[config.mk]
export PLATFORM = ihp-sg13g2
export DESIGN_NAME = muldiv_unit
export DESIGN_NICKNAME = d
export VERILOG_FILES = /design/src/rtl/muldiv_pkg.sv /design/src/rtl/muldiv_divider.sv /design/src/rtl/muldiv_unit.sv
export SDC_FILE = /design/constraint.sdc
export NUM_CORES = 1
export LEC_CHECK = 0
export BUFFER_PORTS_ARGS = -buffer_cell sg13g2_buf_2
export CAP_MARGIN = 20
export CORE_MARGIN = 20
export CORE_UTILIZATION = 48
export CTS_CLUSTER_SIZE = 6
export DETAILED_ROUTE_END_ITERATION = 6
export GPL_TIMING_DRIVEN = 0
export HOLD_SLACK_MARGIN = 0.02
export PLACE_DENSITY = 0.68
export SETUP_SLACK_MARGIN = 0.02
export SLEW_MARGIN = 0
export SYNTH_ARGS = -nofsm -noshare
export SYNTH_HDL_FRONTEND = slang
export SYNTH_SLANG_ARGS = --single-unit
[constraint.sdc]
create_clock -name clk -period 3.5 [get_ports clk]
set_clock_uncertainty 0.1 [all_clocks]
set_input_delay 0.525 -clock clk [delete_from_list [all_inputs] [get_ports clk]]
set_output_delay 0.525 -clock clk [all_outputs]
set_load 0.03 [all_outputs]
[src/rtl/muldiv_pkg.sv]
// Shared types and constants for the RV32M multiply/divide unit.
package muldiv_pkg;

  localparam int unsigned XLEN_MAX = 64;
  localparam logic [XLEN_MAX-1:0] DIV0_QUOT_MAX = '1;
  localparam logic [XLEN_MAX-1:0] MOST_NEG_MAX  = {1'b1, {(XLEN_MAX-1){1'b0}}};

  typedef enum logic [2:0] {
    OP_MUL    = 3'd0,
    OP_MULH   = 3'd1,
    OP_MULHSU = 3'd2,
    OP_MULHU  = 3'd3,
    OP_DIV    = 3'd4,
    OP_DIVU   = 3'd5,
    OP_REM    = 3'd6,
    OP_REMU   = 3'd7
  } muldiv_op_e;

  typedef enum logic [1:0] {
    IDLE = 2'd0,
    MUL  = 2'd1,
    DIV  = 2'd2,
    DONE = 2'd3
  } muldiv_state_e;

  function automatic logic op_a_signed(muldiv_op_e op);
    return (op == OP_MUL) || (op == OP_MULH) || (op == OP_MULHSU) ||
           (op == OP_DIV) || (op == OP_REM);
  endfunction

  function automatic logic op_b_signed(muldiv_op_e op);
    return (op == OP_MUL) || (op == OP_MULH) || (op == OP_DIV) || (op == OP_REM);
  endfunction

  function automatic logic op_is_rem(muldiv_op_e op);
    return (op == OP_REM) || (op == OP_REMU);
  endfunction

endpackage

[src/rtl/muldiv_divider.sv]
// Unsigned restoring divider datapath: one quotient bit per step.
module muldiv_divider #(
  parameter int unsigned XLEN = 32
) (
  input  logic            clk,
  input  logic            reset,
  input  logic            load_i,
  input  logic            step_i,
  input  logic [XLEN-1:0] dividend_i,
  input  logic [XLEN-1:0] divisor_i,
  output logic            last_o,
  output logic [XLEN-1:0] quot_nxt_o,
  output logic [XLEN-1:0] rem_nxt_o
);

  localparam int unsigned CW = $clog2(XLEN) + 1;

  logic [XLEN-1:0] rem_q;
  logic [XLEN-1:0] quot_q;
  logic [XLEN-1:0] dvsr_q;
  logic [CW-1:0]   cnt_q;
  logic [XLEN:0]   shifted;
  logic [XLEN:0]   trial;

  // Quotient register doubles as the dividend shifter; outputs are post-step values.
  always_comb begin
    shifted = {rem_q, quot_q[XLEN-1]};
    trial   = shifted - {1'b0, dvsr_q};
    if (trial[XLEN]) begin
      rem_nxt_o  = shifted[XLEN-1:0];
      quot_nxt_o = {quot_q[XLEN-2:0], 1'b0};
    end else begin
      rem_nxt_o  = trial[XLEN-1:0];
      quot_nxt_o = {quot_q[XLEN-2:0], 1'b1};
    end
  end

  assign last_o = (cnt_q == CW'(XLEN - 1));

  always_ff @(posedge clk) begin
    if (reset) begin
      rem_q  <= '0;
      quot_q <= '0;
      dvsr_q <= '0;
      cnt_q  <= '0;
    end else if (load_i) begin
      rem_q  <= '0;
      quot_q <= dividend_i;
      dvsr_q <= divisor_i;
      cnt_q  <= '0;
    end else if (step_i) begin
      rem_q  <= rem_nxt_o;
      quot_q <= quot_nxt_o;
      if (cnt_q != CW'(XLEN)) begin
        cnt_q <= cnt_q + CW'(1);
      end
    end
  end

endmodule

[src/rtl/muldiv_unit.sv]
// Iterative RV32M multiply/divide unit with stall/done handshake to the core.
// MULDIV_FAST_MUL_EN selects a single-cycle combinational multiplier.
module muldiv_unit
  import muldiv_pkg::*;
#(
  parameter int unsigned XLEN = 32
) (
  input  logic            clk,
  input  logic            reset,
  input  logic            start,
  input  logic [2:0]      funct3,
  input  logic [XLEN-1:0] op_a,
  input  logic [XLEN-1:0] op_b,
  output logic            stall,
  output logic            busy,
  output logic            done,
  output logic [XLEN-1:0] result
);

  localparam int unsigned CW = $clog2(XLEN) + 1;
  localparam logic [XLEN-1:0] DIV0_QUOT = DIV0_QUOT_MAX[XLEN-1:0];
  localparam logic [XLEN-1:0] MOST_NEG  = MOST_NEG_MAX[XLEN_MAX-1 -: XLEN];

  muldiv_state_e   state_q;
  muldiv_op_e      op_q;
  logic            neg_q;
  logic            done_q;
  logic [XLEN-1:0] result_q;

  muldiv_op_e      op_in;
  logic            a_neg;
  logic            b_neg;
  logic            neg_in;
  logic            is_div_in;
  logic            div_zero;
  logic            div_ovf;
  logic [XLEN-1:0] mag_a;
  logic [XLEN-1:0] mag_b;
  logic [XLEN-1:0] fast_div_res;

  // Operand decode, only meaningful in the accepting IDLE cycle.
  assign op_in     = muldiv_op_e'(funct3);
  assign is_div_in = funct3[2];
  assign a_neg     = op_a_signed(op_in) & op_a[XLEN-1];
  assign b_neg     = op_b_signed(op_in) & op_b[XLEN-1];
  assign mag_a     = a_neg ? -op_a : op_a;
  assign mag_b     = b_neg ? -op_b : op_b;
  assign neg_in    = (is_div_in && op_is_rem(op_in)) ? a_neg : (a_neg ^ b_neg);
  assign div_zero  = (op_b == '0);
  assign div_ovf   = op_b_signed(op_in) && (op_a == MOST_NEG) && (op_b == '1);
  assign fast_div_res = div_zero ? (op_is_rem(op_in) ? op_a : DIV0_QUOT)
                                 : (op_is_rem(op_in) ? '0   : MOST_NEG);

  logic            div_load;
  logic            div_step;
  logic            div_last;
  logic [XLEN-1:0] quot_nxt;
  logic [XLEN-1:0] rem_nxt;
  logic [XLEN-1:0] quot_fix;
  logic [XLEN-1:0] rem_fix;
  logic [XLEN-1:0] div_res;

  assign div_load = (state_q == IDLE) && start && is_div_in && !div_zero && !div_ovf;
  assign div_step = (state_q == DIV) && start;

  muldiv_divider #(
    .XLEN(XLEN)
  ) u_divider (
    .clk        (clk),
    .reset      (reset),
    .load_i     (div_load),
    .step_i     (div_step),
    .dividend_i (mag_a),
    .divisor_i  (mag_b),
    .last_o     (div_last),
    .quot_nxt_o (quot_nxt),
    .rem_nxt_o  (rem_nxt)
  );

  assign quot_fix = neg_q ? -quot_nxt : quot_nxt;
  assign rem_fix  = neg_q ? -rem_nxt  : rem_nxt;
  assign div_res  = op_is_rem(op_q) ? rem_fix : quot_fix;

`ifdef MULDIV_FAST_MUL_EN
  logic signed [XLEN:0]   ext_a;
  logic signed [XLEN:0]   ext_b;
  logic [2*XLEN-1:0]      fast_prod;
  logic [XLEN-1:0]        mul_res_in;

  assign ext_a      = {op_a_signed(op_in) & op_a[XLEN-1], op_a};
  assign ext_b      = {op_b_signed(op_in) & op_b[XLEN-1], op_b};
  assign fast_prod  = (2*XLEN)'(ext_a) * (2*XLEN)'(ext_b);
  assign mul_res_in = (op_in == OP_MUL) ? fast_prod[XLEN-1:0] : fast_prod[2*XLEN-1:XLEN];
`else
  logic [XLEN-1:0]   mcand_q;
  logic [2*XLEN-1:0] prod_q;
  logic [CW-1:0]     mul_cnt_q;
  logic [XLEN:0]     psum;
  logic [2*XLEN-1:0] prod_nxt;
  logic [2*XLEN-1:0] prod_fix;
  logic [XLEN-1:0]   mul_res;

  // Shift-add on magnitudes: low half starts as the multiplier and shifts out LSB-first.
  assign psum     = {1'b0, prod_q[2*XLEN-1:XLEN]} + (prod_q[0] ? {1'b0, mcand_q} : '0);
  assign prod_nxt = {psum, prod_q[XLEN-1:1]};
  assign prod_fix = neg_q ? -prod_nxt : prod_nxt;
  assign mul_res  = (op_q == OP_MUL) ? prod_fix[XLEN-1:0] : prod_fix[2*XLEN-1:XLEN];
`endif

  always_ff @(posedge clk) begin
    if (reset) begin
      state_q  <= IDLE;
      op_q     <= OP_MUL;
      neg_q    <= 1'b0;
      done_q   <= 1'b0;
      result_q <= '0;
`ifndef MULDIV_FAST_MUL_EN
      mcand_q   <= '0;
      prod_q    <= '0;
      mul_cnt_q <= '0;
`endif
    end else begin
      done_q   <= 1'b0;
      result_q <= '0;
      case (state_q)
        IDLE: begin
          if (start) begin
            op_q  <= op_in;
            neg_q <= neg_in;
            if (!is_div_in) begin
`ifdef MULDIV_FAST_MUL_EN
              state_q  <= DONE;
              done_q   <= 1'b1;
              result_q <= mul_res_in;
`else
              state_q   <= MUL;
              mcand_q   <= mag_a;
              prod_q    <= {{XLEN{1'b0}}, mag_b};
              mul_cnt_q <= '0;
`endif
            end else if (div_zero || div_ovf) begin
              state_q  <= DONE;
              done_q   <= 1'b1;
              result_q <= fast_div_res;
            end else begin
              state_q <= DIV;
            end
          end
        end
`ifndef MULDIV_FAST_MUL_EN
        MUL: begin
          if (!start) begin
            state_q <= IDLE;
          end else begin
            prod_q <= prod_nxt;
            if (mul_cnt_q != CW'(XLEN)) begin
              mul_cnt_q <= mul_cnt_q + CW'(1);
            end
            if (mul_cnt_q == CW'(XLEN - 1)) begin
              state_q  <= DONE;
              done_q   <= 1'b1;
              result_q <= mul_res;
            end
          end
        end
`endif
        DIV: begin
          if (!start) begin
            state_q <= IDLE;
          end else if (div_last) begin
            state_q  <= DONE;
            done_q   <= 1'b1;
            result_q <= div_res;
          end
        end
        DONE: begin
          // start is still high here for the committing instruction; never re-accept.
          state_q <= IDLE;
        end
        default: begin
          state_q <= IDLE;
        end
      endcase
    end
  end

  assign stall  = start & ~done_q;
  assign busy   = (state_q != IDLE);
  assign done   = done_q;
  assign result = result_q;

endmodule
==> flow_metrics.py, run 1 <==
metrics = {
    "setup_path": {
        "end_kind": "flop",
        "critPathKind": "reg2reg",
        "cp.required_ns": 3.55,
        "worstPathArrival_ns": 3.82,
        "start_kind": "flop",
        "crit_fanout": 3,
    },
    "cts": {
        "clockRootBuffer": "buf_16",
        "clk_pin_slew_worst_paths_ns": 0.02,
        "ctsHtreeMaxLevel": 3,
        "cts_tree": "done",
        "cts_buffer_depth": 3,
        "clock_sinks": 243,
        "insertion_delay_ns": 0.29,
        "hold_buffers": 0,
        "cts_buffers": 50,
    },
    "logic_synthesis": {
        "syn-cell-area_um2": 41500,
        "synth_top_cell_by_area": "dfrbpq_1",
        "ys_seq_area_share_pct": 28.7,
        "yosysMostFrequentCell": "nor2_1",
        "postSynthCellCount": 3297,
        "ys_types": 47,
        "synth_area_leaders": "dfrbpq_1 29%, o21ai_1 7.2%, nor2_1 7.1%",
        "synth_ff_type": "dfrbpq_1",
        "synth_common_cells": "405 x nor2_1, 340 x buf_1, 329 x o21ai_1, 320 x nand2_1, 273 x a21oi_1",
        "ys_warn_count": 1,
        "synth_top_cell_area_share_pct": 28.7,
        "synth_area_per_cell_um2": 12.6,
        "ys_ff_latch": 243,
    },
    "timing": {
        "final-setup-viol-count": 117,
        "rsz0062_at_grt": "true",
        "whs_ns": 0.225,
        "drv_fanout": 0,
        "fin_crit_sh_pct": 108,
        "hold_violations": 0,
        "final.min_clock_period_ns": 3.77,
        "tightest_slew_ns": 0.480,
        "fmax_mhz": 265,
        "max-slew-margin-rel_pct": 80.9,
        "drv_slew": 0,
        "setup_ws_ns": -0.272,
    },
    "place": {
        "numPortBuffers": 79,
        "place.gp.congestion": 0.568,
        "dpl.hpwl_um": 107000,
    },
    "power_and_ir_drop": {
        "p_per_area_nw_per_um2": 186,
        "power.leakage_nw": 2340,
        "ir_drop_v": 0.00812,
    },
    "floorplanning": {
        "die_y_um": 334,
        "start_util_pct": 48.6,
        "die_w_um": 334,
        "rows": 77,
        "ios": 105,
        "taps": 0,
        "core_area_um2": 85500,
        "die_area_um2": 112000,
    },
    "routing": {
        "drt_iter0_drc": 2602,
        "num_vias": 28130,
        "drtPass1Iterations": 5,
        "drcViolationCount": 0,
        "ant_nets": 0,
        "routed_wl_um": 140000,
        "wire_per_inst_um": 33.0,
        "vias_per_cell": 6.64,
    },
    "status": {
        "violations": "negative setup slack",
        "status": "complete, but fails checks",
    },
    "finish": {
        "regArea_um2": 11900,
        "nFillCells": 4588,
        "nets": 4302,
        "final_util_pct": 62.8,
        "area_growth_pct": 29.4,
        "drive_gt1_share_pct": 15.3,
        "multiInputGateArea_um2": 25200,
        "diodes": 0,
    },
    "global_routing": {
        "antenna_found_initial": 0,
        "grt_usage_pct": 15.6,
        "grt_pass1_wl_um": 196000,
        "grt_pass1_vias": 25353,
        "overflow": 0,
        "grt_max_degree": 11,
    },
    "flow_run": {
        "maxCapViolCount": 0,
    },
    "hold_path": {
        "hold_path_class": "reg2reg",
    },
}
==> where the power goes <==
group | switching (mW) | total (mW) | internal [mW]
sequential | 0.0353 | 3.94 | 3.90
combinational | 1.50 | 2.57 | 1.07
clock | 1.11 | 3.49 | 2.38
==> repair_timing <==
action                     CTS  global route
setup endpoints to repair  142           147
pin swaps                  154           167
setup buffers              343           182
resized for setup          288           165
==> final timing paths <==
check,from,endpoint,slack [ns],cells past startpoint
setup / recovery,prod_q[3],result[29],-0.27,24
hold / removal,prod_q[21],prod_q[21],0.22,2
setup reg to reg,prod_q[3],result[29],-0.27,24
hold reg to reg,prod_q[21],prod_q[21],0.22,2
==> cell type report <==
class                      instances  share of cell area [%]
buffer                           426                    8.41
clock buffer                      58                    4.86
inverter                         130                    1.34
multi-input combinational       2461                    46.9
sequential                       243                    22.2
tie                              243                    3.28
timing repair buffer             677                    13.0
==> worst max-delay path, cell delays in order, from the launching register on <==
cell and delay (ns):
dfrbpq_2 0.18, nor4_2 0.18, buf_1 0.12, and4_1 0.16, and2_2 0.13, nand4_1 0.10
buf_4 0.11, or4_1 0.21, or2_1 0.12, nor4_2 0.16, nand4_1 0.14, buf_4 0.11
nor4_2 0.16, nand4_1 0.14, buf_2 0.12, o21ai_1 0.10, buf_4 0.11, and4_2 0.17
and3_2 0.16, nand4_1 0.11, buf_2 0.12, o21ai_1 0.14, nand4_1 0.22, a21o_1 0.18
a21oi_2 0.07
==> routing by layer <==
layer | share of wire [%] | wire (um) | vias up | global-route usage (%)
Metal1 | - | - | 13022 | -
Metal2 | 45 | 63300 | 12943 | 38.0
Metal3 | 41 | 56800 | 2070 | 23.0
Metal4 | 13 | 18900 | 95 | 2.91
Metal5 | 0.60 | 839 | - | 0.0884
==> per-stage QoR <==
step	cells	power, mW	instance area (um^2)	TNS, ns	setup slack [ns]
CTS	4140	9.72	52200	-13.02	-0.214
finish	4238	10.0	53700	-11.61	-0.272
detailed placement	3796	5.87	45400	-161.01	-1.73
floorplan	3539	5.24	43400	-0.989	-0.0759
global route	4238	10.3	53700	-26.38	-0.439
global placement	3618	5.78	44100	-73.89	-0.717
==> cell families (layout without fill, tap and decap cells) <==
group	count (synthesis)	in the layout	synth area share, %
xor+xnor	216	216	7.55
simple gates	1380	1380	29.2
compound gates	847	847	20.6
mux	18	18	1.07
buf+inv	592	1291	12.9
other cells	1	243	0.0175
flops	243	243	28.7
==> cells in the final DEF (no fill, tap or decap), types with 12 or more instances in the layout <==
| cell | count |
|---|---|
| a21o_1 | 38 |
| a21oi_1 | 216 |
| a21oi_2 | 69 |
| a221oi_1 | 89 |
| a22oi_1 | 105 |
| and2_1 | 49 |
| and3_1 | 12 |
| and3_2 | 12 |
| buf_1 | 785 |
| buf_16 | 103 |
| buf_2 | 163 |
| buf_4 | 36 |
| buf_8 | 73 |
| dfrbpq_1 | 231 |
| dfrbpq_2 | 12 |
| inv_1 | 125 |
| mux2_1 | 12 |
| nand2_1 | 283 |
| nand2_2 | 46 |
| nand2b_1 | 61 |
| nand3_1 | 103 |
| nand3b_1 | 27 |
| nand4_1 | 48 |
| nor2_1 | 371 |
| nor2_2 | 36 |
| nor2b_1 | 37 |
| nor3_1 | 81 |
| nor3_2 | 42 |
| nor4_1 | 23 |
| nor4_2 | 29 |
| o21ai_1 | 329 |
| or2_1 | 58 |
| or3_1 | 15 |
| or4_1 | 17 |
| tiehi | 243 |
| xnor2_1 | 151 |
| xor2_1 | 65 |
==> flip-flops by register name, indices dropped and copies added (netlist names), 3 cells and up <==
register,cells
op_q,3
u_divider.rem_q,32
mul_cnt_q,6
prod_q,64
u_divider.cnt_q,6
u_divider.dvsr_q,32
u_divider.quot_q,32
mcand_q,32
result,32
(Power assumes the default switching activity.)
==> run 2, diff against run 1 <==
--- a/config.mk
+++ b/config.mk
@@ -5,6 +5,7 @@
 export SDC_FILE = /design/constraint.sdc
 export NUM_CORES = 1
 export LEC_CHECK = 0
+export ABC_AREA = 1
 export BUFFER_PORTS_ARGS = -buffer_cell sg13g2_buf_2
 export CAP_MARGIN = 20
 export CORE_MARGIN = 20
==> run 2 against run 1 <==
Net effect:
- the run still ends with negative setup slack unresolved
- critical path type unchanged
- die area fell by 17%
- non-clock buffer count fell by 352
- flip-flop and latch count did not move
- maximum frequency fell by 32%
- count of clock-buffer cells in the layout rose by 8
- worst hold slack got worse by 0.021 ns
- synthesized cell count fell by 17%
==> flow_metrics.py, run 2 <==
metrics = {
    "setup_path": {
        "cp_slowest_stage_delay_ns": 0.20,
        "end_kind": "flop",
        "worstPathArrival_ns": 5.61,
        "critPathKind": "reg2reg",
        "crit_fanout": 5,
        "start_kind": "flop",
        "cp.required_ns": 3.59,
        "crit_family": "simple AND/OR/NAND/NOR gates",
        "cp_num_buf_inv": 3,
        "slowest_stage": "dfrbpq_2",
    },
    "logic_synthesis": {
        "ys_seq_area_share_pct": 35.6,
        "synth_area_leaders": "dfrbpq_1 36%, a21oi_1 13%, o21ai_1 7.5%",
        "syn-cell-area_um2": 33500,
        "synth_common_cells": "480 x a21oi_1, 341 x nand2_1, 308 x inv_1, 278 x o21ai_1, 271 x nor2_1",
        "ys_ff_latch": 243,
        "postSynthCellCount": 2727,
        "synth_ff_type": "dfrbpq_1",
        "synth_area_per_cell_um2": 12.3,
        "synth_top_cell_by_area": "dfrbpq_1",
        "synth_top_cell_area_share_pct": 35.6,
        "ys_warn_count": 1,
        "ys_types": 39,
        "yosysMostFrequentCell": "a21oi_1",
    },
    "floorplanning": {
        "die_y_um": 304,
        "core_area_um2": 68700,
        "die_w_um": 304,
        "start_util_pct": 48.7,
        "ios": 105,
        "rows": 69,
        "taps": 0,
        "die_area_um2": 92400,
    },
    "hold_path": {
        "hold_path_class": "reg2reg",
    },
    "timing": {
        "fmax_mhz": 181,
        "final-setup-viol-count": 157,
        "tightest_slew_ns": 0.414,
        "timing.setup.tns_ns": -137.07,
        "max-slew-margin-rel_pct": 83.5,
        "drv_fanout": 0,
        "hold_violations": 0,
        "rsz0062_at_grt": "true",
        "fin_crit_sh_pct": 158,
        "setup_ws_ns": -2.02,
        "drv_slew": 0,
        "final.min_clock_period_ns": 5.52,
    },
    "power_and_ir_drop": {
        "p_total_mw": 11.2,
        "p_per_area_nw_per_um2": 252,
        "power.leakage_nw": 1800,
        "ir_drop_v": 0.00695,
    },
    "cts": {
        "insertion_delay_ns": 0.34,
        "hold_buffers": 0,
        "clock_sinks": 243,
        "clockRootBuffer": "buf_8",
        "ctsHtreeMaxLevel": 3,
        "clk_pin_slew_worst_paths_ns": 0.03,
        "cts_buffer_depth": 3,
        "cts_buffers": 50,
        "cts_tree": "done",
    },
    "status": {
        "violations": "negative setup slack",
        "status": "complete, but fails checks",
    },
    "global_routing": {
        "grt_usage_pct": 14.6,
        "grt_max_degree": 9,
        "overflow": 0,
        "antenna_found_initial": 0,
        "grt_pass1_vias": 20069,
        "busiest_layer": "Metal2",
        "grt_pass1_wl_um": 153000,
        "use_metal3_pct": 24.6,
        "grt.metal4_usage_pct": 1.73,
        "gr-usage-metal2_pct": 32.9,
    },
    "routing": {
        "wl_metal4_um": 12600,
        "routed_wl_um": 112000,
        "dr_wl_metal3_um": 49600,
        "drt_iter0_drc": 2001,
        "wire_per_inst_um": 31.3,
        "num_vias": 22540,
        "ant_nets": 0,
        "drcViolationCount": 0,
        "drtPass1Iterations": 7,
        "wl_metal2_um": 48400,
        "vias_per_cell": 6.30,
    },
    "finish": {
        "final_common_cell": "buf_1",
        "nFillCells": 3547,
        "largest_reg_flops": 64,
        "diodes": 0,
        "top_register": "prod_q",
        "mostFrequentLayoutCells": "551 x buf_1, 380 x a21oi_1, 283 x nand2_1",
        "multiInputGateArea_um2": 19000,
        "nets": 3634,
        "area_growth_pct": 33.1,
        "finalNonFillerCells": 3578,
        "final_util_pct": 64.8,
        "drive_gt1_share_pct": 16.1,
        "regArea_um2": 11900,
    },
    "place": {
        "place_inst": 3206,
        "dpl.hpwl_um": 85300,
        "place.gp.congestion": 0.565,
        "numPortBuffers": 97,
    },
    "flow_run": {
        "maxCapViolCount": 0,
    },
}
run 2: cell count changes in the layout (fill, tap and decap cells not counted), moves of 34 or more:
cell	previous run	this run
nand4_1	48	13
a21oi_1	216	380
a221oi_1	89	2
inv_1	125	280
o21ai_1	329	278
xnor2_1	151	111
nor2_1	371	226
a22oi_1	105	33
buf_1	785	551
and2_1	49	12
nor3_1	81	27
buf_2	163	129
or2_1	58	0
run 2: worst paths after layout:
kind / start / endpoint / slack (ns) / cells past startpoint
max: prod_q[2] / result[31] / -2.02 / 50
min: mul_cnt_q[2] / mul_cnt_q[2] / 0.20 / 2
max reg2reg: prod_q[2] / result[31] / -2.02 / 50
min reg2reg: mul_cnt_q[2] / mul_cnt_q[2] / 0.20 / 2
run 2: worst reg2reg max path, delay by kind of cell, from the launching register on:
| kind | cells | stage delay, ns |
|---|---|---|
| AO/OA/AOI/OAI | 2 | 0.23 |
| buffers and inverters | 3 | 0.27 |
| flip-flops | 1 | 0.20 |
| AND/OR/NAND/NOR | 45 | 4.56 |
run 2: kinds of logic (layout without fill, tap and decap cells):
group | after synthesis | in the layout | synth area share (%)
AOI/OAI and AO/OA | 822 | 822 | 22.8
DFF | 243 | 243 | 35.6
and+or+nand+nor | 980 | 980 | 24.2
other | 1 | 243 | 0.0217
xor gates and xnor gates | 156 | 156 | 6.77
buffers and inverters | 525 | 1134 | 10.6
run 2: layout make-up:
cell class | instances | area share, %
multi-input combinational | 1958 | 42.8
tie | 243 | 3.96
sequential | 243 | 26.7
clock buffer | 66 | 5.55
inverter | 317 | 4.15
buffer | 205 | 5.46
timing repair buffer | 546 | 11.4
run 2: per-stage QoR:
stage / setup slack (ns) / hold slack, ns / area, um^2
2_1_floorplan: -0.948 / 0.175 / 36200
3_3_place_gp: -2.00 / 0.195 / 37100
3_5_place_dp: -2.43 / 0.199 / 38100
4_1_cts: -1.87 / 0.206 / 42600
5_1_grt: -2.27 / 0.225 / 44600
6_report: -2.02 / 0.204 / 44600
run 2: metal layers:
| metal | part of all wire [%] | vias up |
|---|---|---|
| Metal1 | - | 10565 |
| Metal2 | 43 | 10301 |
| Metal3 | 44 | 1545 |
| Metal4 | 11 | 129 |
| Metal5 | 1.1 | - |
run 2: repair_timing:
action | 4_1_cts | 5_1_grt
hold endpoints to repair | 0 | 0
endpoints found under the setup margin | 158 | 167
gates cloned | 0 | 0
setup buffers | 126 | 231
gates resized for setup | 183 | 147
pin swaps | 53 | 85
run 2: power by group:
part	internal, mW	switching (mW)
combinational	1.50	2.34
clock	2.21	1.03
sequential	4.05	0.102
==> run 3, diff against run 2 <==
--- a/config.mk
+++ b/config.mk
@@ -8,6 +8,7 @@
 export ABC_AREA = 1
 export BUFFER_PORTS_ARGS = -buffer_cell sg13g2_buf_2
 export CAP_MARGIN = 20
+export CORE_ASPECT_RATIO = 0.7
 export CORE_MARGIN = 20
 export CORE_UTILIZATION = 48
 export CTS_CLUSTER_SIZE = 6
==> run 3 against run 2 <==
Net effect:
- the flow still finishes with violations (negative setup slack)
- sequential share of layout area grew 0.82 points
- cell count decreased by 5.5%
- core utilization fell by 1.2 points
- combinational power about the same
- non-clock buffer count decreased by 197
- count of clock-buffer cells in the layout unchanged
- worst setup slack better by 0.061 ns
- critical path type unchanged
- worst hold slack improved by 0.0079 ns
- register-to-register slack better by 0.06 ns
==> flow_metrics.py, run 3 (synthesis gave the netlist of run 2 again) <==
metrics = {
    "cts": {
        "cts_buffers": 50,
        "clk_pin_slew_worst_paths_ns": 0.02,
        "clockRootBuffer": "buf_16",
        "insertion_delay_ns": 0.28,
        "ctsHtreeMaxLevel": 3,
        "cts_tree": "done",
        "clock_sinks": 243,
        "cts_buffer_depth": 3,
    },
    "setup_path": {
        "ff2ff_path_depth": 50,
        "end_kind": "flop",
        "slowest_stage": "dfrbpq_2",
        "cp_common_cell": "nor2_2",
        "cp.required_ns": 3.54,
        "cp_slowest_stage_delay_ns": 0.19,
        "crit_fanout": 5,
        "start_kind": "flop",
        "critPathKind": "reg2reg",
        "worstPathArrival_ns": 5.50,
    },
    "finish": {
        "nets": 3437,
        "finalNonFillerCells": 3381,
        "mostFrequentLayoutCells": "409 x a21oi_1, 374 x buf_1, 283 x nand2_1",
        "final_common_cell": "a21oi_1",
        "top_register": "prod_q",
        "largest_reg_flops": 64,
        "drive_gt1_share_pct": 15.5,
        "final_util_pct": 63.6,
        "area_growth_pct": 29.1,
        "diodes": 0,
    },
    "floorplanning": {
        "core_area_um2": 67900,
        "taps": 0,
        "ios": 105,
        "rows": 57,
        "die_w_um": 356,
        "die_area_um2": 92800,
        "start_util_pct": 49.3,
        "die_y_um": 261,
    },
    "global_routing": {
        "grt_usage_pct": 14.3,
        "grt_pass1_wl_um": 150000,
        "grt_pass1_vias": 19647,
        "antenna_found_initial": 1,
        "overflow": 0,
        "grt_max_degree": 9,
    },
    "timing": {
        "fin_crit_sh_pct": 156,
        "drv_slew": 0,
        "max-slew-margin-rel_pct": 83.3,
        "fmax_mhz": 183,
        "final.min_clock_period_ns": 5.46,
        "drv_fanout": 0,
        "tightest_slew_ns": 0.418,
        "timing.setup.tns_ns": -103.51,
        "setup_ws_ns": -1.96,
        "hold_violations": 0,
        "rsz0062_at_grt": "true",
        "whs_ns": 0.212,
        "final-setup-viol-count": 151,
    },
    "routing": {
        "wl_metal4_um": 7450,
        "dr_wl_metal3_um": 53100,
        "wire_per_inst_um": 31.5,
        "vias_per_cell": 6.24,
        "num_vias": 21091,
        "drt_iter0_drc": 1553,
        "routed_wl_um": 107000,
        "ant_nets": 0,
        "wl_metal2_um": 43400,
        "drcViolationCount": 0,
        "drtPass1Iterations": 5,
    },
    "place": {
        "place.gp.congestion": 0.578,
        "dpl.hpwl_um": 86900,
        "place_inst": 3206,
        "numPortBuffers": 97,
        "dp_slack_ns": -2.60,
    },
    "power_and_ir_drop": {
        "p_comb_share_pct": 33.7,
        "switching_power_mw": 3.51,
        "ir_drop_v": 0.00699,
        "power.leakage_nw": 1820,
        "seqPwrFrac_pct": 36.1,
        "clkPwrFrac_pct": 30.2,
        "p_int_mw": 7.99,
        "swShare_pct": 30.5,
        "p_per_area_nw_per_um2": 266,
    },
    "status": {
        "status": "complete, but fails checks",
        "violations": "negative setup slack",
    },
    "hold_path": {
        "hold_depth": 2,
        "hold_path_class": "reg2reg",
    },
    "flow_run": {
        "maxCapViolCount": 0,
    },
}
-- run 3: cell count changes in the layout (fill, tap and decap cells not counted), moves of 2 or more --
cell	delta
buf_8	-10
buf_2	-23
inv_8	+2
a21o_1	+2
buf_1	-177
nor2b_2	-2
inv_4	-5
a21o_2	-2
buf_16	+12
a21oi_1	+29
a21oi_2	-29
nor2b_1	+2
inv_2	+4
-- run 3: worst paths after layout --
check,startpoint,end,slack (ns)
worst max-delay path,prod_q[1],result[30],-1.96
worst min-delay path,u_divider.dvsr_q[5],u_divider.dvsr_q[5],0.21
worst max register to register,prod_q[1],result[30],-1.96
worst min register to register,u_divider.dvsr_q[5],u_divider.dvsr_q[5],0.21
-- run 3: critical path: cells and delay by family (launching register included) --
kind,cells,cell delay [ns]
simple gates,43,4.34
buf+inv,5,0.45
compound gates,2,0.24
flops,1,0.19
-- run 3: timing repair --
item | 4_1_cts | 5_1_grt
pin swaps | 33 | 59
hold buffers | 0 | 0
gates resized for setup | 151 | 119
endpoints found under the setup margin | 158 | 162
setup buffers | 30 | 81
-- run 3: power groups by stage --
stage               combinational, mW  clock, mW  sequential (mW)
floorplan                        2.11          0             4.14
global placement                 2.86          0             4.17
detailed placement               3.08          0             4.17
CTS                              3.39       3.47             4.15
global route                     4.12       3.59             4.16
finish                           3.88       3.47             4.15
-- run 3: per-stage QoR --
| stage | total power [mW] | cell area, um^2 |
|---|---|---|
| 2_1_floorplan | 6.24 | 36200 |
| 3_3_place_gp | 7.03 | 37100 |
| 3_5_place_dp | 7.25 | 38100 |
| 4_1_cts | 11.0 | 42000 |
| 5_1_grt | 11.9 | 43200 |
| 6_report | 11.5 | 43200 |
-- run 3: final cells by class --
cell class | instances | area [um^2]
Sequential cell | 243 | 11900
Clock buffer | 66 | 2670
Multi-Input combinational cell | 1958 | 18900
Tie cell | 243 | 1760
Timing Repair Buffer | 346 | 3580
Buffer | 208 | 2560
Fill cell | 3624 | 24700
Inverter | 317 | 1860
-- run 3: routing by layer --
metal	global-route usage (%)	vias to the layer above	share of wire [%]
Metal1	-	10171	-
Metal2	28.6	9527	41
Metal3	27.0	1232	50
Metal4	0.776	161	7.0
Metal5	0.844	-	2.5
